==> config.mk <==
export PLATFORM = ihp-sg13g2
export DESIGN_NAME = fp_mul_iter_flat
export DESIGN_NICKNAME = d
export VERILOG_FILES = /design/src/rtl/fp_mul_iter_if.sv /design/src/rtl/fp_mul_iter.sv /design/src/flat_wrapper.sv
export SDC_FILE = /design/constraint.sdc
export NUM_CORES = 1
export LEC_CHECK = 0
export ABC_CLOCK_PERIOD_IN_PS = 5550
export BUFFER_PORTS_ARGS = -buffer_cell sg13g2_buf_4
export CORE_MARGIN = 20
export CORE_UTILIZATION = 68
export DETAILED_ROUTE_END_ITERATION = 8
export PLACE_DENSITY = 0.92
export SETUP_SLACK_MARGIN = 0.5
export SLEW_MARGIN = 20
export SYNTH_ARGS = -nofsm -noshare
export SYNTH_HDL_FRONTEND = slang
export SYNTH_SLANG_ARGS = --single-unit
==> constraint.sdc <==
create_clock -name clk -period 5.55 [get_ports clk]
set_input_delay 0 -clock clk [delete_from_list [all_inputs] [get_ports clk]]
set_output_delay 0 -clock clk [all_outputs]
set_load 0.03 [all_outputs]
==> src/rtl/fp_mul_iter_if.sv <==
// fp_mul_iter_if: handshake bundle for the iterative FP multiplier.
//   in_valid/in_ready   : operand handshake (fp_X, fp_Y, r_mode)
//   out_valid/out_ready : result handshake (fp_Z plus ovrf/udrf/zer/inf/nan/nx)
// master = producer of operands / consumer of results, slave = the multiplier.
interface fp_mul_iter_if #(
  parameter int W = 32
);
  logic         in_valid;
  logic         in_ready;
  logic [W-1:0] fp_X;
  logic [W-1:0] fp_Y;
  logic [2:0]   r_mode;
  logic         out_valid;
  logic         out_ready;
  logic [W-1:0] fp_Z;
  logic         ovrf;
  logic         udrf;
  logic         zer;
  logic         inf;
  logic         nan;
  logic         nx;

  modport master (
    output in_valid, fp_X, fp_Y, r_mode, out_ready,
    input  in_ready, out_valid, fp_Z, ovrf, udrf, zer, inf, nan, nx
  );

  modport slave (
    input  in_valid, fp_X, fp_Y, r_mode, out_ready,
    output in_ready, out_valid, fp_Z, ovrf, udrf, zer, inf, nan, nx
  );
endinterface

==> src/rtl/fp_mul_iter.sv <==
// fp_mul_iter: multi-cycle IEEE-754 multiplier with flush-to-zero.
// The significand product is built by a radix-4 Booth accumulator, one digit
// per cycle, followed by a single normalise/round/exception cycle.
// Ports:
//   clk  : clock
//   rst  : synchronous reset, active-high
//   bus  : fp_mul_iter_if.slave (operand and result valid/ready handshakes,
//          operands fp_X/fp_Y, rounding mode r_mode, result fp_Z and flags)
module fp_mul_iter #(
  parameter int EXP_W  = 8,
  parameter int FRAC_W = 23
) (
  input  logic          clk,
  input  logic          rst,
  fp_mul_iter_if.slave  bus
);
  localparam int W      = 1 + EXP_W + FRAC_W;
  localparam int M      = FRAC_W + 1;
  localparam int N_ITER = (M + 2) / 2;
  localparam int PW     = 2 * M;
  localparam int YW     = 2 * N_ITER + 1;
  localparam int IW     = (N_ITER > 1) ? $clog2(N_ITER) : 1;
  localparam int EW     = EXP_W + 2;
  localparam int BIAS   = 2 ** (EXP_W - 1) - 1;

  localparam logic [IW-1:0]        LAST_ITER = IW'(N_ITER - 1);
  localparam logic signed [EW-1:0] E_OVF     = EW'(2 ** EXP_W - 1);
  localparam logic signed [EW-1:0] E_ZERO    = '0;

  localparam logic [2:0] RM_RTZ = 3'b001;
  localparam logic [2:0] RM_RDN = 3'b010;
  localparam logic [2:0] RM_RUP = 3'b011;
  localparam logic [2:0] RM_RMM = 3'b100;

  typedef enum logic [1:0] {
    IDLE,
    MUL,
    RND,
    DONE
  } state_t;

  state_t state, state_nxt;

  logic [IW-1:0]    iter;
  logic [PW-1:0]    acc;
  logic [PW-1:0]    mcand;
  logic [YW-1:0]    y_sh;
  logic             sgn;
  logic [EXP_W-1:0] ex_q, ey_q;
  logic [2:0]       mode_q;
  logic             x_zero_q, x_inf_q, x_nan_q;
  logic             y_zero_q, y_inf_q, y_nan_q;

  logic [W-1:0]     z_q;
  logic             ovrf_q, udrf_q, zer_q, inf_q, nan_q, nx_q;

  // Operand unpack, straight from the bus so it can be captured on accept.
  logic [EXP_W-1:0]  ex_in, ey_in;
  logic [FRAC_W-1:0] fx_in, fy_in;
  logic              x_zero_in, x_inf_in, x_nan_in;
  logic              y_zero_in, y_inf_in, y_nan_in;

  assign ex_in     = bus.fp_X[W-2 -: EXP_W];
  assign ey_in     = bus.fp_Y[W-2 -: EXP_W];
  assign fx_in     = bus.fp_X[FRAC_W-1:0];
  assign fy_in     = bus.fp_Y[FRAC_W-1:0];
  assign x_zero_in = (ex_in == '0);
  assign y_zero_in = (ey_in == '0);
  assign x_inf_in  = (&ex_in) && (fx_in == '0);
  assign y_inf_in  = (&ey_in) && (fy_in == '0);
  assign x_nan_in  = (&ex_in) && (fx_in != '0);
  assign y_nan_in  = (&ey_in) && (fy_in != '0);

  always_ff @(posedge clk) begin
    if (rst) state <= IDLE;
    else     state <= state_nxt;
  end

  always_comb begin
    state_nxt = state;
    case (state)
      IDLE:    if (bus.in_valid) state_nxt = MUL;
      MUL:     if (iter == LAST_ITER) state_nxt = RND;
      RND:     state_nxt = DONE;
      DONE:    if (bus.out_ready) state_nxt = IDLE;
      default: state_nxt = IDLE;
    endcase
  end

  // Booth digit from the low three bits of the shifted multiplier. The
  // accumulator works modulo 2^PW: partial sums may wrap negative, but the
  // final product is non-negative and fits, so the wrap cancels out.
  logic [PW-1:0] pp;
  always_comb begin
    pp = '0;
    case (y_sh[2:0])
      3'b001, 3'b010: pp = mcand;
      3'b011:         pp = {mcand[PW-2:0], 1'b0};
      3'b100:         pp = -{mcand[PW-2:0], 1'b0};
      3'b101, 3'b110: pp = -mcand;
      default:        pp = '0;
    endcase
  end

  // Normalise, round, exponent and special-value resolution.
  logic [PW-1:0]          p_n;
  logic                   norm_n, guard, sticky, inc, carry;
  logic [M-1:0]           mant;
  logic [M:0]             mant_r;
  logic [FRAC_W-1:0]      frac_r;
  logic signed [EW-1:0]   e_sum;
  logic [W-1:0]           z_nxt;
  logic                   ovrf_nxt, udrf_nxt, zer_nxt, inf_nxt, nan_nxt, nx_nxt;
  logic [W-1:0]           inf_val, max_val;

  always_comb begin
    norm_n = acc[PW-1];
    p_n    = norm_n ? acc : {acc[PW-2:0], 1'b0};
    mant   = p_n[PW-1:M];
    guard  = p_n[M-1];
    sticky = |p_n[M-2:0];

    case (mode_q)
      RM_RTZ:  inc = 1'b0;
      RM_RDN:  inc = sgn & (guard | sticky);
      RM_RUP:  inc = ~sgn & (guard | sticky);
      RM_RMM:  inc = guard;
      default: inc = guard & (sticky | mant[0]);
    endcase

    mant_r = {1'b0, mant} + {{M{1'b0}}, inc};
    carry  = mant_r[M];
    frac_r = carry ? mant_r[M-1:1] : mant_r[FRAC_W-1:0];
    e_sum  = EW'(ex_q) + EW'(ey_q) - EW'(BIAS) + EW'(norm_n) + EW'(carry);

    inf_val = {sgn, {EXP_W{1'b1}}, {FRAC_W{1'b0}}};
    max_val = {sgn, {(EXP_W-1){1'b1}}, 1'b0, {FRAC_W{1'b1}}};

    z_nxt    = {sgn, e_sum[EXP_W-1:0], frac_r};
    ovrf_nxt = 1'b0;
    udrf_nxt = 1'b0;
    zer_nxt  = 1'b0;
    inf_nxt  = 1'b0;
    nan_nxt  = 1'b0;
    nx_nxt   = guard | sticky;

    if (x_nan_q || y_nan_q || (x_inf_q && y_zero_q) || (y_inf_q && x_zero_q)) begin
      z_nxt   = {1'b0, {EXP_W{1'b1}}, 1'b1, {(FRAC_W-1){1'b0}}};
      nan_nxt = 1'b1;
      nx_nxt  = 1'b0;
    end else if (x_inf_q || y_inf_q) begin
      z_nxt   = inf_val;
      inf_nxt = 1'b1;
      nx_nxt  = 1'b0;
    end else if (x_zero_q || y_zero_q) begin
      z_nxt   = {sgn, {(W-1){1'b0}}};
      zer_nxt = 1'b1;
      nx_nxt  = 1'b0;
    end else if (e_sum >= E_OVF) begin
      ovrf_nxt = 1'b1;
      nx_nxt   = 1'b1;
      // Directed modes saturate to max finite when rounding toward zero.
      case (mode_q)
        RM_RTZ:  z_nxt = max_val;
        RM_RDN:  z_nxt = sgn ? inf_val : max_val;
        RM_RUP:  z_nxt = sgn ? max_val : inf_val;
        default: z_nxt = inf_val;
      endcase
      inf_nxt = (z_nxt == inf_val);
    end else if (e_sum <= E_ZERO) begin
      z_nxt    = {sgn, {(W-1){1'b0}}};
      udrf_nxt = 1'b1;
      zer_nxt  = 1'b1;
      nx_nxt   = 1'b1;
    end
  end

  always_ff @(posedge clk) begin
    if (rst) begin
      iter     <= '0;
      acc      <= '0;
      mcand    <= '0;
      y_sh     <= '0;
      sgn      <= 1'b0;
      ex_q     <= '0;
      ey_q     <= '0;
      mode_q   <= '0;
      x_zero_q <= 1'b0;
      x_inf_q  <= 1'b0;
      x_nan_q  <= 1'b0;
      y_zero_q <= 1'b0;
      y_inf_q  <= 1'b0;
      y_nan_q  <= 1'b0;
      z_q      <= '0;
      ovrf_q   <= 1'b0;
      udrf_q   <= 1'b0;
      zer_q    <= 1'b0;
      inf_q    <= 1'b0;
      nan_q    <= 1'b0;
      nx_q     <= 1'b0;
    end else begin
      case (state)
        IDLE: begin
          if (bus.in_valid) begin
            iter     <= '0;
            acc      <= '0;
            mcand    <= {{(PW-M){1'b0}}, 1'b1, fx_in};
            // Trailing zero is the implicit y[-1] of the Booth recoding.
            y_sh     <= {{(YW-M-1){1'b0}}, 1'b1, fy_in, 1'b0};
            sgn      <= bus.fp_X[W-1] ^ bus.fp_Y[W-1];
            ex_q     <= ex_in;
            ey_q     <= ey_in;
            mode_q   <= bus.r_mode;
            x_zero_q <= x_zero_in;
            x_inf_q  <= x_inf_in;
            x_nan_q  <= x_nan_in;
            y_zero_q <= y_zero_in;
            y_inf_q  <= y_inf_in;
            y_nan_q  <= y_nan_in;
          end
        end
        MUL: begin
          acc   <= acc + pp;
          mcand <= {mcand[PW-3:0], 2'b00};
          y_sh  <= {2'b00, y_sh[YW-1:2]};
          iter  <= iter + 1'b1;
        end
        RND: begin
          z_q    <= z_nxt;
          ovrf_q <= ovrf_nxt;
          udrf_q <= udrf_nxt;
          zer_q  <= zer_nxt;
          inf_q  <= inf_nxt;
          nan_q  <= nan_nxt;
          nx_q   <= nx_nxt;
        end
        default: ;
      endcase
    end
  end

  // Flags are only meaningful with out_valid, so they read as zero otherwise.
  assign bus.in_ready  = (state == IDLE);
  assign bus.out_valid = (state == DONE);
  assign bus.fp_Z      = z_q;
  assign bus.ovrf      = ovrf_q & (state == DONE);
  assign bus.udrf      = udrf_q & (state == DONE);
  assign bus.zer       = zer_q  & (state == DONE);
  assign bus.inf       = inf_q  & (state == DONE);
  assign bus.nan       = nan_q  & (state == DONE);
  assign bus.nx        = nx_q   & (state == DONE);
endmodule

==> src/flat_wrapper.sv <==
// flat-port wrapper written by rule: the top's interface ports become plain ports
module fp_mul_iter_flat 
#(
  parameter int EXP_W  = 8,
  parameter int FRAC_W = 23
)
  (clk, rst, bus_in_valid, bus_fp_X, bus_fp_Y, bus_r_mode, bus_out_ready, bus_in_ready, bus_out_valid, bus_fp_Z, bus_ovrf, bus_udrf, bus_zer, bus_inf, bus_nan, bus_nx);
  fp_mul_iter_if #(.W(32)) bus_i ();
  input  logic clk;
  input  logic rst;
  input wire logic [$bits(bus_i.in_valid)-1:0] bus_in_valid;
  input wire logic [$bits(bus_i.fp_X)-1:0] bus_fp_X;
  input wire logic [$bits(bus_i.fp_Y)-1:0] bus_fp_Y;
  input wire logic [$bits(bus_i.r_mode)-1:0] bus_r_mode;
  input wire logic [$bits(bus_i.out_ready)-1:0] bus_out_ready;
  output wire logic [$bits(bus_i.in_ready)-1:0] bus_in_ready;
  output wire logic [$bits(bus_i.out_valid)-1:0] bus_out_valid;
  output wire logic [$bits(bus_i.fp_Z)-1:0] bus_fp_Z;
  output wire logic [$bits(bus_i.ovrf)-1:0] bus_ovrf;
  output wire logic [$bits(bus_i.udrf)-1:0] bus_udrf;
  output wire logic [$bits(bus_i.zer)-1:0] bus_zer;
  output wire logic [$bits(bus_i.inf)-1:0] bus_inf;
  output wire logic [$bits(bus_i.nan)-1:0] bus_nan;
  output wire logic [$bits(bus_i.nx)-1:0] bus_nx;
  assign bus_i.in_valid = bus_in_valid;
  assign bus_i.fp_X = bus_fp_X;
  assign bus_i.fp_Y = bus_fp_Y;
  assign bus_i.r_mode = bus_r_mode;
  assign bus_i.out_ready = bus_out_ready;
  assign bus_in_ready = bus_i.in_ready;
  assign bus_out_valid = bus_i.out_valid;
  assign bus_fp_Z = bus_i.fp_Z;
  assign bus_ovrf = bus_i.ovrf;
  assign bus_udrf = bus_i.udrf;
  assign bus_zer = bus_i.zer;
  assign bus_inf = bus_i.inf;
  assign bus_nan = bus_i.nan;
  assign bus_nx = bus_i.nx;
  fp_mul_iter #(.EXP_W(EXP_W), .FRAC_W(FRAC_W)) u_core (.clk(clk), .rst(rst), .bus(bus_i));
endmodule
==> ihp-sg13g2_excerpts/config.mk <==
# Some lines of ihp-sg13g2/config.mk
# The design's config.mk overrides what is set with ?=.
export DONT_USE_CELLS += \
sg13g2_lgcp_1 \
sg13g2_sighold \
sg13g2_slgcp_1 \
sg13g2_dfrbp_2
export IO_PLACER_V ?= Metal2
export IO_PLACER_H ?= Metal3
export CORE_MARGIN ?= 17.5
export PLACE_DENSITY ?= 0.65
export MIN_ROUTING_LAYER    ?= Metal2
export MAX_ROUTING_LAYER    ?= Metal5
==> ihp-sg13g2_excerpts/tech.lef <==
# Some lines of ihp-sg13g2/lef/sg13g2_tech.lef
LAYER Metal2
  TYPE ROUTING ;
  DIRECTION VERTICAL ;
  PITCH 0.48 ;
  WIDTH 0.20 ;
END Metal2
LAYER Metal3
  TYPE ROUTING ;
  DIRECTION HORIZONTAL ;
  PITCH 0.42 ;
  WIDTH 0.20 ;
END Metal3
LAYER Metal4
  TYPE ROUTING ;
  DIRECTION VERTICAL ;
  PITCH 0.48 ;
  WIDTH 0.20 ;
END Metal4
LAYER Metal5
  TYPE ROUTING ;
  DIRECTION HORIZONTAL ;
  PITCH 0.42 ;
  WIDTH 0.20 ;
END Metal5
# Some lines of ihp-sg13g2/lef/sg13g2_stdcell.lef
SITE CoreSite
  CLASS CORE ;
  SIZE 0.48 BY 3.78 ;
END CoreSite
==> ihp-sg13g2_excerpts/setRC.tcl <==
# Some lines of ihp-sg13g2/setRC.tcl
# kohm/um and pF/um, for estimates until the routed wires are extracted.
set_layer_rc -layer Metal2 -resistance 2.53519E-03 -capacitance 1.69121E-04
set_layer_rc -layer Metal3 -resistance 1.54329E-03 -capacitance 1.82832E-04
set_layer_rc -layer Metal4 -resistance 6.31424E-04 -capacitance 1.66454E-04
set_layer_rc -layer Metal5 -resistance 6.84051E-04 -capacitance 8.57431E-05
set_wire_rc -signal -resistance 2.07259E-03 -capacitance 1.73072E-04
set_wire_rc -clock -resistance 2.48603E-03 -capacitance 1.44812E-04
==> ihp-sg13g2_excerpts/cells.lib <==
/* An excerpt, not the whole library; the values are those that the flow read. It holds, for a
   selection of cell families, the type with the most total area after synthesis of run 1. Some
   cells of the worst setup path after layout of run 1 are included. Some of that path's arcs have
   their delay table, in full. Of an arc's conditions, only those that set its delay on the path are
   kept. Other cells, attributes and tables are omitted. */
/* ihp-sg13g2/lib/sg13g2_stdcell_typ_1p20V_25C.lib */
library (sg13g2_stdcell_typ_1p20V_25C) {
  delay_model : table_lookup;
  capacitive_load_unit (1,pf);
  leakage_power_unit : "1pW";
  time_unit : "1ns";
  voltage_unit : "1V";
  input_threshold_pct_fall : 50;
  input_threshold_pct_rise : 50;
  nom_temperature : 25;
  nom_voltage : 1.2;
  output_threshold_pct_fall : 50;
  output_threshold_pct_rise : 50;
  slew_lower_threshold_pct_fall : 20;
  slew_lower_threshold_pct_rise : 20;
  slew_upper_threshold_pct_fall : 80;
  slew_upper_threshold_pct_rise : 80;
  operating_conditions (sg13g2_stdcell_typ_1p20V_25C) {
    process : 1;
    temperature : 25;
    voltage : 1.2;
  }
  lu_table_template (TIMING_DELAY_7x7ds1) {
    variable_1 : input_net_transition;
    variable_2 : total_output_net_capacitance;
  }
  cell (sg13g2_a21oi_1) {
    area : 9.072;
    cell_leakage_power : 114.477;
    pin (Y) {
      direction : "output";
      function : "!((A1*A2)+B1)";
    }
    pin (A1) {
      direction : "input";
      capacitance : 0.00301392;
      rise_capacitance : 0.00298592;
      fall_capacitance : 0.00304192;
    }
    pin (A2) {
      direction : "input";
      capacitance : 0.00304949;
      rise_capacitance : 0.00309582;
      fall_capacitance : 0.00300316;
    }
    pin (B1) {
      direction : "input";
      capacitance : 0.00287829;
      rise_capacitance : 0.0029488;
      fall_capacitance : 0.00280779;
    }
  }
  cell (sg13g2_a221oi_1) {
    area : 14.5152;
    pin (Y) {
      direction : "output";
      function : "!((A1*A2)+(B1*B2)+C1)";
      timing () {
        related_pin : "A1";
        timing_sense : negative_unate;
        timing_type : combinational;
        when : "(A2 * B1 * !B2 * !C1)";
        cell_rise (TIMING_DELAY_7x7ds1) {
          index_1 ("0.0186, 0.0966, 0.174, 0.3294, 0.6408, 1.263, 2.5074");
          index_2 ("0.001, 0.0234, 0.039, 0.0648, 0.108, 0.18, 0.3");
          values ( \
            "0.10679, 0.30735, 0.444921, 0.671691, 1.05128, 1.68375, 2.7378", \
            "0.135137, 0.3378, 0.475713, 0.703604, 1.08316, 1.71695, 2.77014", \
            "0.154811, 0.360753, 0.498959, 0.72667, 1.1073, 1.73988, 2.79421", \
            "0.183059, 0.401952, 0.541986, 0.770378, 1.15091, 1.784, 2.83895", \
            "0.219355, 0.471195, 0.61993, 0.854234, 1.2376, 1.87153, 2.92674", \
            "0.256057, 0.574737, 0.74316, 0.998888, 1.39894, 2.04265, 3.09675", \
            "0.29415, 0.717137, 0.92849, 1.22462, 1.67253, 2.3567, 3.43885" \
          );
        }
      }
    }
    pin (A1) {
      direction : "input";
      capacitance : 0.00296655;
      rise_capacitance : 0.00294125;
      fall_capacitance : 0.00299185;
    }
    pin (A2) {
      direction : "input";
      capacitance : 0.00300247;
      rise_capacitance : 0.00305076;
      fall_capacitance : 0.00295419;
    }
    pin (B1) {
      direction : "input";
      capacitance : 0.00292453;
      rise_capacitance : 0.00291621;
      fall_capacitance : 0.00293285;
    }
    pin (B2) {
      direction : "input";
      capacitance : 0.00302059;
      rise_capacitance : 0.00308525;
      fall_capacitance : 0.00295594;
    }
    pin (C1) {
      direction : "input";
      capacitance : 0.0028559;
      rise_capacitance : 0.00293337;
      fall_capacitance : 0.00277843;
    }
  }
  cell (sg13g2_dfrbpq_1) {
    area : 48.9888;
    cell_leakage_power : 510.516;
    pin (Q) {
      direction : "output";
      function : "IQ";
    }
    pin (CLK) {
      direction : "input";
      capacitance : 0.00276968;
      rise_capacitance : 0.00296935;
      fall_capacitance : 0.00253673;
    }
    pin (D) {
      direction : "input";
      capacitance : 0.00141962;
      rise_capacitance : 0.00140953;
      fall_capacitance : 0.00142972;
    }
    pin (RESET_B) {
      direction : "input";
      capacitance : 0.00508666;
      rise_capacitance : 0.00509659;
      fall_capacitance : 0.00507838;
    }
    ff (IQ,IQN) {
      clear : "RESET_B'";
      clocked_on : "CLK";
      next_state : "D";
    }
  }
  cell (sg13g2_nand4_1) {
    area : 10.8864;
    pin (Y) {
      direction : "output";
      function : "!(A*B*C*D)";
      timing () {
        related_pin : "C";
        timing_sense : negative_unate;
        timing_type : combinational;
        cell_fall (TIMING_DELAY_7x7ds1) {
          index_1 ("0.0186, 0.0966, 0.174, 0.3294, 0.6408, 1.263, 2.5074");
          index_2 ("0.001, 0.0234, 0.039, 0.0648, 0.108, 0.18, 0.3");
          values ( \
            "0.0791897, 0.257114, 0.379621, 0.581898, 0.920276, 1.48483, 2.42468", \
            "0.10484, 0.287102, 0.410026, 0.612881, 0.951772, 1.51633, 2.45636", \
            "0.122763, 0.31317, 0.436788, 0.639716, 0.978718, 1.5433, 2.48382", \
            "0.149237, 0.359991, 0.487556, 0.692292, 1.03187, 1.59691, 2.53813", \
            "0.184844, 0.43981, 0.57861, 0.793643, 1.13878, 1.70466, 2.64554", \
            "0.231357, 0.56474, 0.728882, 0.968928, 1.3381, 1.91894, 2.86522", \
            "0.305536, 0.750595, 0.96008, 1.24848, 1.67121, 2.30329, 3.28792" \
          );
        }
      }
    }
    pin (A) {
      direction : "input";
      capacitance : 0.00287103;
      rise_capacitance : 0.00290247;
      fall_capacitance : 0.00283958;
    }
    pin (B) {
      direction : "input";
      capacitance : 0.00301034;
      rise_capacitance : 0.00310698;
      fall_capacitance : 0.00291369;
    }
    pin (C) {
      direction : "input";
      capacitance : 0.00302907;
      rise_capacitance : 0.00313842;
      fall_capacitance : 0.00291972;
    }
    pin (D) {
      direction : "input";
      capacitance : 0.00299934;
      rise_capacitance : 0.00312127;
      fall_capacitance : 0.00287742;
    }
  }
  cell (sg13g2_nor2_1) {
    area : 7.2576;
    cell_leakage_power : 82.9235;
    pin (Y) {
      direction : "output";
      function : "!(A+B)";
    }
    pin (A) {
      direction : "input";
      capacitance : 0.00304068;
      rise_capacitance : 0.00301218;
      fall_capacitance : 0.00306918;
    }
    pin (B) {
      direction : "input";
      capacitance : 0.00291906;
      rise_capacitance : 0.00299277;
      fall_capacitance : 0.00284534;
    }
  }
  cell (sg13g2_o21ai_1) {
    area : 9.072;
    pin (Y) {
      direction : "output";
      function : "!((A1+A2)*B1)";
      timing () {
        related_pin : "A1";
        timing_sense : negative_unate;
        timing_type : combinational;
        cell_fall (TIMING_DELAY_7x7ds1) {
          index_1 ("0.0186, 0.0966, 0.174, 0.3294, 0.6408, 1.263, 2.5074");
          index_2 ("0.001, 0.0234, 0.039, 0.0648, 0.108, 0.18, 0.3");
          values ( \
            "0.0463427, 0.141384, 0.206096, 0.312835, 0.491527, 0.788969, 1.28459", \
            "0.0732122, 0.176555, 0.241735, 0.348663, 0.527427, 0.824863, 1.32033", \
            "0.089886, 0.206298, 0.274053, 0.382101, 0.560917, 0.858647, 1.35448", \
            "0.11147, 0.254549, 0.329951, 0.444608, 0.626838, 0.925009, 1.42063", \
            "0.137592, 0.328458, 0.419869, 0.550991, 0.749079, 1.05726, 1.55546", \
            "0.166737, 0.433131, 0.552685, 0.716619, 0.949946, 1.29328, 1.81636", \
            "0.199399, 0.565233, 0.732938, 0.954609, 1.25187, 1.66783, 2.264" \
          );
        }
      }
    }
    pin (A1) {
      direction : "input";
      capacitance : 0.00337155;
      rise_capacitance : 0.00346418;
      fall_capacitance : 0.00327892;
    }
    pin (A2) {
      direction : "input";
      capacitance : 0.0033406;
      rise_capacitance : 0.00352754;
      fall_capacitance : 0.00315366;
    }
    pin (B1) {
      direction : "input";
      capacitance : 0.00320963;
      rise_capacitance : 0.00329962;
      fall_capacitance : 0.00311964;
    }
  }
}
### The excerpt's cells in the synthesized netlist of run 1

Instances and area
* dfrbpq_1: count 191, area 9356.9 um^2
* nor2_1: count 328, area 2380.5 um^2
* a21oi_1: count 238, area 2159.1 um^2
* o21ai_1: count 238, area 2159.1 um^2
* a221oi_1: count 51, area 740.3 um^2
* nand4_1: count 63, area 685.8 um^2
* types not in the excerpt (32): count 1494, area 14555.8 um^2
* all cells: count 2603, area 32037.5 um^2

### Cell delays on the worst setup path of the routed design of run 1

Loads are pin plus wire capacitance. Wire resistance can move a delay away from a plain table lookup.

* kind: register -> register
* launch clock arrival: 0.3866 ns

Arcs
* dfrbpq_1: timing arc CLK->Q, edges rise->rise, wire delay to the input 0.0000 ns, input slew 0.0302 ns, fanout 7, load capacitance 0.0306 pF, cell delay 0.2470 ns, output arrival 0.6336 ns
* buf_1: timing arc A->X, edges rise->rise, wire delay to the input 0.0004 ns, input slew 0.1297 ns, fanout 8, load capacitance 0.0436 pF, cell delay 0.2142 ns, output arrival 0.8483 ns
* nand2_1: timing arc B->Y, edges rise->fall, wire delay to the input 0.0013 ns, input slew 0.1828 ns, fanout 1, load capacitance 0.0158 pF, cell delay 0.1567 ns, output arrival 1.0063 ns
* nand3_1: timing arc B->Y, edges fall->rise, wire delay to the input 0.0004 ns, input slew 0.1233 ns, fanout 2, load capacitance 0.0185 pF, cell delay 0.1293 ns, output arrival 1.1359 ns
* o21ai_1: timing arc A2->Y, edges rise->fall, wire delay to the input 0.0004 ns, input slew 0.1053 ns, fanout 2, load capacitance 0.0130 pF, cell delay 0.1217 ns, output arrival 1.2581 ns
* a221oi_1: timing arc A1->Y, edges fall->rise, wire delay to the input 0.0002 ns, input slew 0.0962 ns, fanout 7, load capacitance 0.0464 pF, cell delay 0.5403 ns, output arrival 1.7986 ns
* nand4_1: timing arc C->Y, edges rise->fall, wire delay to the input 0.0010 ns, input slew 0.6238 ns, fanout 3, load capacitance 0.0196 pF, cell delay 0.3919 ns, output arrival 2.1916 ns
* o21ai_1: timing arc A2->Y, edges fall->rise, wire delay to the input 0.0004 ns, input slew 0.3038 ns, fanout 3, load capacitance 0.0113 pF, cell delay 0.2291 ns, output arrival 2.4211 ns
* a21o_1: timing arc A2->X, edges rise->rise, wire delay to the input 0.0001 ns, input slew 0.1801 ns, fanout 2, load capacitance 0.0122 pF, cell delay 0.1796 ns, output arrival 2.6008 ns
* o21ai_1: timing arc A2->Y, edges rise->fall, wire delay to the input 0.0001 ns, input slew 0.0651 ns, fanout 2, load capacitance 0.0131 pF, cell delay 0.1077 ns, output arrival 2.7085 ns
* nor3_2: timing arc B->Y, edges fall->rise, wire delay to the input 0.0002 ns, input slew 0.1007 ns, fanout 5, load capacitance 0.0251 pF, cell delay 0.2002 ns, output arrival 2.9090 ns
* nand4_1: timing arc D->Y, edges rise->fall, wire delay to the input 0.0003 ns, input slew 0.1899 ns, fanout 5, load capacitance 0.0280 pF, cell delay 0.3533 ns, output arrival 3.2626 ns
* o21ai_1: timing arc A1->Y, edges fall->rise, wire delay to the input 0.0006 ns, input slew 0.3361 ns, fanout 2, load capacitance 0.0085 pF, cell delay 0.2062 ns, output arrival 3.4695 ns
* nor2_1: timing arc B->Y, edges rise->fall, wire delay to the input 0.0001 ns, input slew 0.1465 ns, fanout 1, load capacitance 0.0031 pF, cell delay 0.0591 ns, output arrival 3.5286 ns
* a21oi_1: timing arc B1->Y, edges fall->rise, wire delay to the input 0.0000 ns, input slew 0.0407 ns, fanout 2, load capacitance 0.0086 pF, cell delay 0.0980 ns, output arrival 3.6266 ns
* nor2b_1: timing arc B_N->Y, edges rise->rise, wire delay to the input 0.0001 ns, input slew 0.1199 ns, fanout 1, load capacitance 0.0089 pF, cell delay 0.1582 ns, output arrival 3.7850 ns
* xor2_1: timing arc B->X, edges rise->rise, wire delay to the input 0.0001 ns, input slew 0.0964 ns, fanout 2, load capacitance 0.0075 pF, cell delay 0.1438 ns, output arrival 3.9288 ns
* a21oi_1: timing arc A2->Y, edges rise->fall, wire delay to the input 0.0001 ns, input slew 0.0946 ns, fanout 4, load capacitance 0.0136 pF, cell delay 0.1295 ns, output arrival 4.0584 ns
* nand2_1: timing arc B->Y, edges fall->rise, wire delay to the input 0.0001 ns, input slew 0.1103 ns, fanout 4, load capacitance 0.0203 pF, cell delay 0.1278 ns, output arrival 4.1862 ns
* buf_1: timing arc A->X, edges rise->rise, wire delay to the input 0.0002 ns, input slew 0.1178 ns, fanout 8, load capacitance 0.0447 pF, cell delay 0.2139 ns, output arrival 4.4003 ns
* buf_1: timing arc A->X, edges rise->rise, wire delay to the input 0.0012 ns, input slew 0.1870 ns, fanout 7, load capacitance 0.0316 pF, cell delay 0.1962 ns, output arrival 4.5977 ns
* buf_1: timing arc A->X, edges rise->rise, wire delay to the input 0.0003 ns, input slew 0.1352 ns, fanout 8, load capacitance 0.0396 pF, cell delay 0.2051 ns, output arrival 4.8032 ns
* o21ai_1: timing arc A1->Y, edges rise->fall, wire delay to the input 0.0004 ns, input slew 0.1669 ns, fanout 1, load capacitance 0.0078 pF, cell delay 0.1234 ns, output arrival 4.9270 ns
* a22oi_1: timing arc B2->Y, edges fall->rise, wire delay to the input 0.0001 ns, input slew 0.0789 ns, fanout 1, load capacitance 0.0036 pF, cell delay 0.0863 ns, output arrival 5.0134 ns
* nor2_1: timing arc B->Y, edges rise->fall, wire delay to the input 0.0000 ns, input slew 0.0838 ns, fanout 1, load capacitance 0.0046 pF, cell delay 0.0514 ns, output arrival 5.0648 ns

* arrival time: 5.0649 ns
* data required time: 5.8123 ns
* path slack: 0.7474 ns

==> results.md, run 1 <==
### Detailed routing
* Wirelength per Cell: 27.5 um
* Detailed Route Iter0 Violations: 1677
* ratio of routed vias to standard cells: 7.07
* iteration count of the initial detailed-routing pass: 5
* DRC: 0
* Post-DRT Antenna Nets: 0
* Metal3 routed WL: 30200 um
* Detailed Route WL: 80100 um
* total vias in the final route: 20600
* routed length on Metal2: 38400 um
* sum of Metal4 wire segment lengths after detailed routing: 11300 um

### Yosys
* Cells after Synth: 2603
* synth top area cells: sg13g2_dfrbpq_1, sg13g2_nor2_1, sg13g2_a21oi_1
* post-synthesis share of cell area spent on xor and xnor gates: 0.0435
* count of unique library cells instantiated by Yosys: 38
* fraction of the mapped netlist area in simple logic gates: 0.312
* sequential area share after synthesis: 0.292
* largest family of logic cells by synthesized area: simple AND/OR/NAND/NOR gates
* largest area contributor in the synthesized netlist: sg13g2_dfrbpq_1
* Synth warnings: 1
* proportion of synthesized area in mux cells: 0.00623
* most instantiated library cell after synthesis: sg13g2_nor2_1
* complex-gate fraction of the synthesized area: 0.229
* Main synth FF type: sg13g2_dfrbpq_1
* #FFs+latches synth: 191
* area share of the largest cell type after synthesis: 0.292
* cell types with the highest counts after synthesis: sg13g2_nor2_1, sg13g2_nand2_1, sg13g2_a21oi_1, sg13g2_o21ai_1, sg13g2_buf_1
* post-synth design cell area: 32000 um2
* mean area per synthesized cell: 12.3 um2

### Timing
* final critical-path required period: 4.80 ns
* worst-case hold slack: 0.184 ns
* setup tns final: 0 ns
* RSZ-0062 raised after global routing: false
* Final Cycle Share: 0.865
* max-fanout violation count: 1
* number of pins exceeding their max-slew limit in the final report: 0
* Max transition margin: 0.751
* Worst Tran Pin Value: 0.624 ns
* achievable frequency: 0.208 GHz
* endpoints failing setup: 0
* endpoints failing hold: 0
* clk_skew: 0.0218 ns

### Placed design
* DP Cell Count: 2792
* placed wire-length estimate: 56000 um
* final weighted congestion in routability-driven placement: 0.557
* IO Port Bufs: 110

### Hold path
* class of the most critical hold timing path: input pin to register
* count of cells along the worst hold path: 4
* worst min-delay path endpoint: u_core.ex_q[5]$_SDFFE_PP0P_
* Hold Startpoint: bus_fp_X[28]

### Power
* IR Drop Worst-Case VDD: 7.81 mV
* post-route total power: 3.86 mW
* leakage power of the design: 858 nW
* PD cells: 107 nW/um2

### CTS
* TritonCTS clock tree: built
* clock-pin transition on the worst setup and hold timing paths: 0.03 ns
* CTS H-tree depth: 5
* CTS Buf Count: 49
* largest buffer count on any clock path: 3
* CTS Sinks: 191
* root buffer cell: sg13g2_buf_8
* later-pin clock latency in the skew report: 0.39 ns

### Floorplan
* core outline area: 45800 um2
* area of the die: 66100 um2
* Vert. Die Dim: 257 um
* number of tap cells added at floorplan: 0
* die boundary width: 257 um
* Cell Rows: 56
* top-level port count: 111
* starting density of the core: 0.699

### Worst setup path
* slack of the worst reg-to-reg path: 0.75 ns
* Top delay family on crit path: compound AO/OA/AOI/OAI gates
* FF-to-FF Start: u_core.acc[47]$_SDFFE_PP0P_
* list of cells traversed by the critical path: buf_1 > nand2_1 > nand3_1 > o21ai_1 > a221oi_1 > nand4_1 > o21ai_1 > a21o_1 > o21ai_1 > nor3_2 > nand4_1 > o21ai_1 > nor2_1 > a21oi_1 > nor2b_1 > xor2_1 > a21oi_1 > nand2_1 > buf_1 > buf_1 > buf_1 > o21ai_1 > a22oi_1 > nor2_1
* Data required, critical path: 5.81 ns
* Critical Path Start Type: register
* arrival time worst endpoint: 5.06 ns
* number of buffer and inverter instances along the worst setup path: 4
* most used cell, CP: sg13g2_o21ai_1
* stage delay of the slowest cell on the critical path: 0.54 ns
* CP max-delay cell: sg13g2_a221oi_1
* worst-path maximum fanout: 8
* worst r2r path cells: 24
* Worst Setup End Kind: register
* worst setup path class: register to register
* worst flop-to-flop path endpoint: u_core.bus.fp_Z[10]$_SDFFE_PP0P_

### Status
* outcome: finished, violations left
* violations in the final reports: fanout limit

### Global routing
* global-route wire length before repair: 125000 um
* largest net degree at the start of global routing: 17
* number of antenna violations at the first check in global routing: 0
* vias in the first global route: 18800
* GRT Overall Usage: 0.157
* Overflow after GRT: 0

### Cells and area
* P&R area growth vs syn: 13.1%
* share of post-route cells with drive strength above 1: 0.0706
* Inserted Diodes: 0
* number of standard cells in the final layout excluding fillers: 2916
* storage element area: 9360 um2
* area of the multi-input gates: 18900 um2
* final net count: 2988
* post-route core utilization: 0.791
* fillers: 1838

### Flow run
* Max Cap Viol: 0

## flip-flops by register name, summed over array words and instances, names as in the netlist, 3 cells and up
name and flops:
u_core.mcand 48, u_core.iter 4, u_core.mode_q 3, u_core.acc 48
u_core.ex_q 8, u_core.y_sh 25, u_core.bus.fp_Z 32, u_core.ey_q 8
## worst max-delay path by stage
stage	depth (start not counted)	slack (ns)	endpoint	startpoint
3_3_place_gp	24	1.37	u_core.bus.fp_Z[18]$_SDFFE_PP0P_	u_core.acc[47]$_SDFFE_PP0P_
6_report	24	0.75	u_core.bus.fp_Z[10]$_SDFFE_PP0P_	u_core.acc[47]$_SDFFE_PP0P_
2_1_floorplan	27	2.35	u_core.acc[47]$_SDFFE_PP0P_	u_core.mcand[5]$_SDFFE_PP0P_
3_5_place_dp	26	1.13	u_core.bus.fp_Z[10]$_SDFFE_PP0P_	u_core.acc[47]$_SDFFE_PP0P_
4_1_cts	24	0.94	u_core.bus.fp_Z[10]$_SDFFE_PP0P_	u_core.acc[47]$_SDFFE_PP0P_
5_1_grt	24	0.51	u_core.bus.fp_Z[10]$_SDFFE_PP0P_	u_core.acc[47]$_SDFFE_PP0P_
## layout by cell type (no fill, tap or decap), drive strengths merged
cell           n
nor2b         35
nand2b        45
or2           26
and4           9
xor2          25
o21ai        238
nor3          90
nand2        279
tiehi        191
a21o          58
dlygate4sd3   74
a22oi        126
a21oi        249
inv          101
buf          395
and3          12
nor2         331
mux2          11
nor4          66
or3           13
and2          58
xnor2         71
nand3b        22
a221oi        51
dfrbpq       191
nand4         63
nand3         74
or4           12
## worst min-delay path: stages
cell	delay [ns]
sg13g2_dlygate4sd3_1	0.36
sg13g2_buf_4	0.08
sg13g2_nand2_1	0.03
sg13g2_a21oi_1	0.05
## through the flow
stage | worst slack [ns] | area, um2
global placement | 1.37 | 33500
detailed placement | 1.13 | 33500
global route | 0.514 | 36200
CTS | 0.945 | 36200
finish | 0.747 | 36200
floorplan | 2.35 | 33400
## what timing repair did
item,CTS,global route
hold buffers,74,0
gates resized for setup,0,0
endpoints found under the hold margin,82,0
setup buffers,0,0
## cell type report
cell class / instances / area share
Clock buffer: 49 / 0.0415
Sequential cell: 191 / 0.258
Tie cell: 191 / 0.0383
Clock inverter: 1 / 0.000150
Multi-Input combinational cell: 1964 / 0.522
Timing Repair Buffer: 420 / 0.125
Inverter: 100 / 0.0150
## routing by layer
metal,part of all wire,GRT usage,up-vias
Metal1,-,-,9531
Metal2,0.48,0.419,9361
Metal3,0.38,0.204,1702
Metal4,0.14,0.0334,25
Metal5,0.0020,0,-
## logic make-up after synthesis
| kind of cell | after synthesis |
|---|---|
| AO/OA/AOI/OAI | 722 |
| multiplexers | 11 |
| XOR/XNOR | 96 |
| flip-flops | 191 |
| AND/OR/NAND/NOR | 1135 |
| buffers and inverters | 447 |
| other | 1 |
## power by group
group | internal [mW] | switching (mW)
Clock | 0.857 | 0.470
Sequential | 1.92 | 0.0334
Combinational | 0.212 | 0.374
Total | 2.99 | 0.878
(Power assumes the default switching activity.)
==> run 2, diff against run 1 <==
Settings changed: RECOVER_POWER set to 25.
==> results.md, run 2 (synthesis gave the netlist of run 1 again) <==
### CTS
* CTS Sinks: 191, unchanged
* later-pin clock latency in the skew report: 0.39 ns, about the same
* TritonCTS clock tree: built
* number of instances resized during post-cts repair: 0, unchanged
* clock-pin transition on the worst setup and hold timing paths: 0.03 ns, about the same
* root buffer cell: sg13g2_buf_8
* largest buffer count on any clock path: 3, unchanged
* CTS H-tree depth: 5, unchanged
* CTS Buf Count: 49, unchanged

### Worst setup path
* worst setup path class: register to register
* FF-to-FF Start: u_core.acc[47]$_SDFFE_PP0P_
* Critical Path Start Type: register
* list of cells traversed by the critical path: buf_1 > nand2_1 > nand3_1 > o21ai_1 > a221oi_1 > nand4_1 > o21ai_1 > a21o_1 > o21ai_1 > nor3_2 > nand4_1 > o21ai_1 > nor2_1 > a21oi_1 > nor2b_1 > xor2_1 > a21oi_1 > nand2_1 > buf_1 > buf_1 > buf_1 > o21ai_1 > a22oi_1 > nor2_1
* CP max-delay cell: sg13g2_a221oi_1
* arrival time worst endpoint: 5.06 ns, about the same
* Worst Setup End Kind: register
* Data required, critical path: 5.82 ns, about the same
* most used cell, CP: sg13g2_o21ai_1
* Setup crit start: u_core.acc[47]$_SDFFE_PP0P_
* stage delay of the slowest cell on the critical path: 0.54 ns, about the same
* Top delay family on crit path: compound AO/OA/AOI/OAI gates
* worst-path maximum fanout: 8, unchanged
* number of buffer and inverter instances along the worst setup path: 4, unchanged

### Hold path
* class of the most critical hold timing path: input pin to register
* Hold Startpoint: bus_fp_X[28]

### Cells and area
* most common library cell in the layout ignoring fill and taps: sg13g2_nor2_1
* Design Area, Final: 36000 um2, -0.68%
* final net count: 2988, unchanged
* P&R area growth vs syn: 12.3%
* Inserted Diodes: 0, unchanged
* share of post-route cells with drive strength above 1: 0.0590, -0.0117
* most frequent cells in the layout: sg13g2_nor2_1, sg13g2_nand2_1, sg13g2_buf_1

### Detailed routing
* ratio of routed vias to standard cells: 7.07, about the same
* Wirelength per Cell: 27.4 um, -0.11%
* iteration count of the initial detailed-routing pass: 5, unchanged
* Detailed Route WL: 80000 um, -0.11%
* sum of Metal4 wire segment lengths after detailed routing: 11300 um, about the same
* Detailed Route Iter0 Violations: 1721, +2.6%
* Post-DRT Antenna Nets: 0, unchanged
* Metal3 routed WL: 30300 um, +0.22%
* DRC: 0, unchanged
* total vias in the final route: 20600, +0.019%
* routed length on Metal2: 38400 um, -0.18%

### Timing
* max-fanout violation count: 1, unchanged
* endpoints failing setup: 0, unchanged
* achievable frequency: 0.208 GHz, +0.13%
* final critical-path required period: 4.80 ns, -0.00625 ns
* Max transition margin: 0.749, -0.00185
* number of pins exceeding their max-slew limit in the final report: 0, unchanged
* RSZ-0062 raised after global routing: false
* setup tns final: 0 ns, unchanged
* Final WS setup: 0.754 ns, +0.00625 ns
* worst-case hold slack: 0.182 ns, -0.00136 ns
* clk_skew: 0.0230 ns, +0.00119 ns
* endpoints failing hold: 0, unchanged
* Worst Tran Pin Value: 0.628 ns, +0.00464 ns
* Final Cycle Share: 0.864, -0.00113

### Power
* fraction of power spent switching nets: 0.227, -0.000325
* IR Drop Worst-Case VDD: 7.85 mV, +0.58%
* PD cells: 107 nW/um2, +0.63%
* sequential group share of total power: 0.505, about the same
* cell-internal power: 2.98 mW, about the same
* clock network power share: 0.344, about the same
* leakage power of the design: 864 nW, +0.65%
* Switch Pwr: 0.876 mW, -0.20%
* Logic pwr share: 0.152, about the same
* post-route total power: 3.86 mW, about the same

### Placed design
* IO Port Bufs: 110, unchanged
* dpl cell area: 33500 um2, unchanged
* final weighted congestion in routability-driven placement: 0.557, unchanged
* Placement Setup Slack: 1.13 ns, unchanged
* placed wire-length estimate: 56000 um, unchanged

### Floorplan
* area of the die: 66100 um2, unchanged
* starting density of the core: 0.699, unchanged
* die boundary width: 257 um, unchanged
* Cell Rows: 56, unchanged
* number of tap cells added at floorplan: 0, unchanged
* Vert. Die Dim: 257 um, unchanged
* core outline area: 45800 um2, unchanged
* top-level port count: 111, unchanged

### Global routing
* number of antenna violations at the first check in global routing: 0, unchanged
* largest net degree at the start of global routing: 17, unchanged
* Overflow after GRT: 0, unchanged
* vias in the first global route: 18800, unchanged
* global-route wire length before repair: 125000 um, unchanged
* Metal3 demand-to-capacity share in global routing: 0.204, unchanged
* routing layer with the top usage in global route: Metal2
* Metal4 usage in global routing: 0.0334, unchanged
* GRT Overall Usage: 0.157, unchanged
* routing usage on Metal2: 0.419, unchanged

### Status
* violations in the final reports: fanout limit
* outcome: finished, violations left

### Flow run
* Max Cap Viol: 0, unchanged

[run 2: timing repair]
action | 4_1_cts | 5_1_grt
hold buffers | 74 | 0
hold endpoints to repair | 82 | 0
setup buffers | 0 | 0
[run 2: power by group through the flow]
stage | combinational (mW) | sequential (mW) | clock (mW)
after CTS | 0.556 | 1.95 | 1.32
after detailed placement | 0.515 | 1.96 | 0
after global placement | 0.493 | 1.96 | 0
after global routing | 0.636 | 1.95 | 1.39
final | 0.586 | 1.95 | 1.33
after floorplan | 0.427 | 1.94 | 0
[run 2: layer usage]
metal | up-vias | part of all wire
Metal5 | - | 0.0010
Metal4 | 16 | 0.14
Metal3 | 1676 | 0.38
Metal2 | 9394 | 0.48
Metal1 | 9537 | -
[run 2: path summary, 6_finish.rpt]
path | end | slack [ns] | depth (start not counted)
max | u_core.bus.fp_Z[9]$_SDFFE_PP0P_ | 0.75 | 24
min | u_core.ex_q[5]$_SDFFE_PP0P_ | 0.18 | 4
max reg2reg | u_core.bus.fp_Z[9]$_SDFFE_PP0P_ | 0.75 | 24
min reg2reg | u_core.nx_q$_SDFFE_PP0P_ | 0.30 | 2
[run 2: through the flow]
stage           util  instances
3_3_place_gp   0.731       2792
5_1_grt        0.785       2916
6_report       0.785       2916
3_5_place_dp   0.731       2792
4_1_cts        0.791       2916
2_1_floorplan      -       2793
[run 2: worst min-delay path, stage by stage]
cell and delay [ns]:
sg13g2_dlygate4sd3_1 0.36, sg13g2_buf_4 0.08, sg13g2_nand2_1 0.03, sg13g2_a21oi_1 0.05
[run 2: cell type report]
class | instances | area [um2]
clock buffer | 49 | 1500
clock inverter | 1 | 5.44
fill | 1866 | 9850
inverter | 100 | 544
multi-input combinational | 1964 | 18900
sequential | 191 | 9360
tie | 191 | 1390
timing repair buffer | 420 | 4270
==> run 3, diff against run 2 <==
Settings changed: PLACE_DENSITY 0.92 to not set, PLACE_DENSITY_LB_ADDON set to 0.08.
==> results.md, run 3 (synthesis gave the netlist of run 1 again) <==
### Detailed routing
* routed length on Metal2: 36800 um, -4.0%
* DRC: 0, unchanged
* iteration count of the initial detailed-routing pass: 5, unchanged
* Post-DRT Antenna Nets: 0, unchanged
* sum of Metal4 wire segment lengths after detailed routing: 8580 um, -24%
* total vias in the final route: 20100, -2.5%
* ratio of routed vias to standard cells: 6.89, -2.6%
* Metal3 routed WL: 29800 um, -1.5%
* Detailed Route WL: 75300 um, -5.8%
* Wirelength per Cell: 25.8 um, -5.9%
* Detailed Route Iter0 Violations: 1644, -4.5%

### Placed design
* final weighted congestion in routability-driven placement: 0.554, -0.56%
* placed wire-length estimate: 54700 um, -2.3%
* IO Port Bufs: 110, unchanged

### Floorplan
* Cell Rows: 56, unchanged
* Vert. Die Dim: 257 um, unchanged
* core outline area: 45800 um2, unchanged
* number of tap cells added at floorplan: 0, unchanged
* die boundary width: 257 um, unchanged
* starting density of the core: 0.699, unchanged
* top-level port count: 111, unchanged
* area of the die: 66100 um2, unchanged

### Global routing
* largest net degree at the start of global routing: 17, unchanged
* GRT Overall Usage: 0.148, -0.00907
* Overflow after GRT: 0, unchanged
* vias in the first global route: 18300, -2.6%
* number of antenna violations at the first check in global routing: 0, unchanged
* global-route wire length before repair: 119000 um, -5.3%

### CTS
* postcts setup bufs: 0, unchanged
* CTS Buf Count: 49, unchanged
* TritonCTS clock tree: built
* root buffer cell: sg13g2_buf_8
* clock-pin transition on the worst setup and hold timing paths: 0.03 ns, about the same
* later-pin clock latency in the skew report: 0.38 ns, about the same
* CTS Sinks: 191, unchanged
* largest buffer count on any clock path: 3, unchanged
* CTS H-tree depth: 5, unchanged
* number of instances resized during post-cts repair: 0, unchanged

### Power
* IR Drop Worst-Case VDD: 2.21 mV, -72%
* PD cells: 107 nW/um2, -0.34%
* leakage power of the design: 832 nW, -3.7%

### Timing
* endpoints failing setup: 0, unchanged
* endpoints failing hold: 0, unchanged
* number of pins exceeding their max-slew limit in the final report: 0, unchanged
* Final Cycle Share: 0.817, -0.0471
* Max transition margin: 0.797, +0.0479
* max-fanout violation count: 1, unchanged
* final critical-path required period: 4.53 ns, -0.261 ns
* setup tns final: 0 ns, unchanged
* clk_skew: 0.00935 ns, -0.0137 ns
* Worst Tran Pin Value: 0.508 ns, -0.120 ns
* RSZ-0062 raised after global routing: false
* achievable frequency: 0.221 GHz, +5.8%

### Worst setup path
* Critical Path Start Type: register
* worst-path maximum fanout: 8, unchanged
* Data required, critical path: 5.79 ns, -0.03 ns
* worst r2r path cells: 23, -4.2%
* arrival time worst endpoint: 4.78 ns, -0.28 ns
* slack of the worst reg-to-reg path: 1.02 ns, +0.26 ns
* worst setup path class: register to register
* Worst Setup End Kind: register

### Cells and area
* post-route core utilization: 0.785, about the same
* area of the multi-input gates: 18900 um2, unchanged
* share of post-route cells with drive strength above 1: 0.0576, -0.00141
* most common library cell in the layout ignoring fill and taps: sg13g2_nor2_1
* P&R area growth vs syn: 12.3%, about the same
* fillers: 2027, +8.6%
* Inserted Diodes: 0, unchanged
* storage element area: 9360 um2, unchanged
* most frequent cells in the layout: sg13g2_nor2_1, sg13g2_nand2_1, sg13g2_buf_1
* final net count: 2990, +0.067%

### Status
* violations in the final reports: fanout limit
* outcome: finished, violations left

### Flow run
* Max Cap Viol: 0, unchanged

### Hold path
* class of the most critical hold timing path: input pin to register
* count of cells along the worst hold path: 5, +1

## run 3: changes by cell type in the layout (fill, tap and decap cells not counted)
cell,previous run,this run
sg13g2_buf_1,270,274
sg13g2_buf_4,76,72
sg13g2_dlygate4sd3_1,74,76
## run 3: layout make-up
cell class | instances | area share
repair buffers | 422 | 0.119
clock inverters | 1 | 0.000151
multi-input cells | 1964 | 0.526
inverters | 100 | 0.0151
clock buffers | 49 | 0.0418
tie cells | 191 | 0.0385
flip-flops and latches | 191 | 0.260
## run 3: per-layer routing
metal   vias up  track usage  share of wire
Metal1     9551            -              -
Metal2     9131        0.392           0.49
Metal3     1397        0.205           0.40
Metal4       23       0.0175           0.11
Metal5        -            0         0.0014
## run 3: timing repair
action / 4_1_cts / 5_1_grt
endpoints found under the setup margin: 0 / 0
hold buffers: 76 / 0
hold endpoints to repair: 81 / 0
## run 3: report_power, final
| part | internal, mW | switching, mW |
|---|---|---|
| Sequential | 1.92 | 0.0325 |
| Combinational | 0.213 | 0.362 |
| Clock | 0.857 | 0.468 |
| Total | 2.99 | 0.863 |
## run 3: path summary, 6_finish.rpt
| path | from | to |
|---|---|---|
| hold / removal | bus_fp_Y[1] | u_core.y_sh[2]$_SDFFE_PP0P_ |
| hold reg to reg | u_core.nx_q$_SDFFE_PP0P_ | u_core.nx_q$_SDFFE_PP0P_ |
| setup / recovery | u_core.y_sh[1]$_SDFFE_PP0P_ | u_core.acc[35]$_SDFFE_PP0P_ |
| setup reg to reg | u_core.y_sh[1]$_SDFFE_PP0P_ | u_core.acc[35]$_SDFFE_PP0P_ |
## run 3: worst max-delay path, stage by stage, from the launching register on
cell             delay (ns)
sg13g2_dfrbpq_1        0.25
sg13g2_buf_1           0.17
sg13g2_xor2_1          0.16
sg13g2_buf_1           0.18
sg13g2_buf_1           0.18
sg13g2_buf_1           0.20
sg13g2_nand3_1         0.08
sg13g2_nand3_1         0.18
sg13g2_a221oi_1        0.27
sg13g2_a21oi_2         0.13
sg13g2_nor4_1          0.19
sg13g2_or4_1           0.17
sg13g2_a21oi_2         0.06
sg13g2_o21ai_1         0.33
sg13g2_a22oi_1         0.26
sg13g2_nor4_1          0.22
sg13g2_o21ai_1         0.10
sg13g2_a221oi_1        0.42
sg13g2_a221oi_1        0.23
sg13g2_nor4_2          0.18
sg13g2_nor2_1          0.09
sg13g2_xnor2_1         0.10
sg13g2_mux2_1          0.18
sg13g2_a21oi_1         0.07
## run 3: stage by stage
| stage | std cells | worst slack [ns] | hold WS [ns] | instance area [um2] | power, mW |
|---|---|---|---|---|---|
| floorplan | 2793 | 2.35 | 0.106 | 33400 | 2.37 |
| global placement | 2792 | 1.38 | 0.170 | 33500 | 2.46 |
| detailed placement | 2792 | 1.14 | 0.170 | 33500 | 2.48 |
| CTS | 2918 | 1.10 | 0.0149 | 36300 | 3.83 |
| global route | 2918 | 0.557 | 0.0398 | 36000 | 3.98 |
| finish | 2918 | 1.02 | 0.0467 | 36000 | 3.85 |
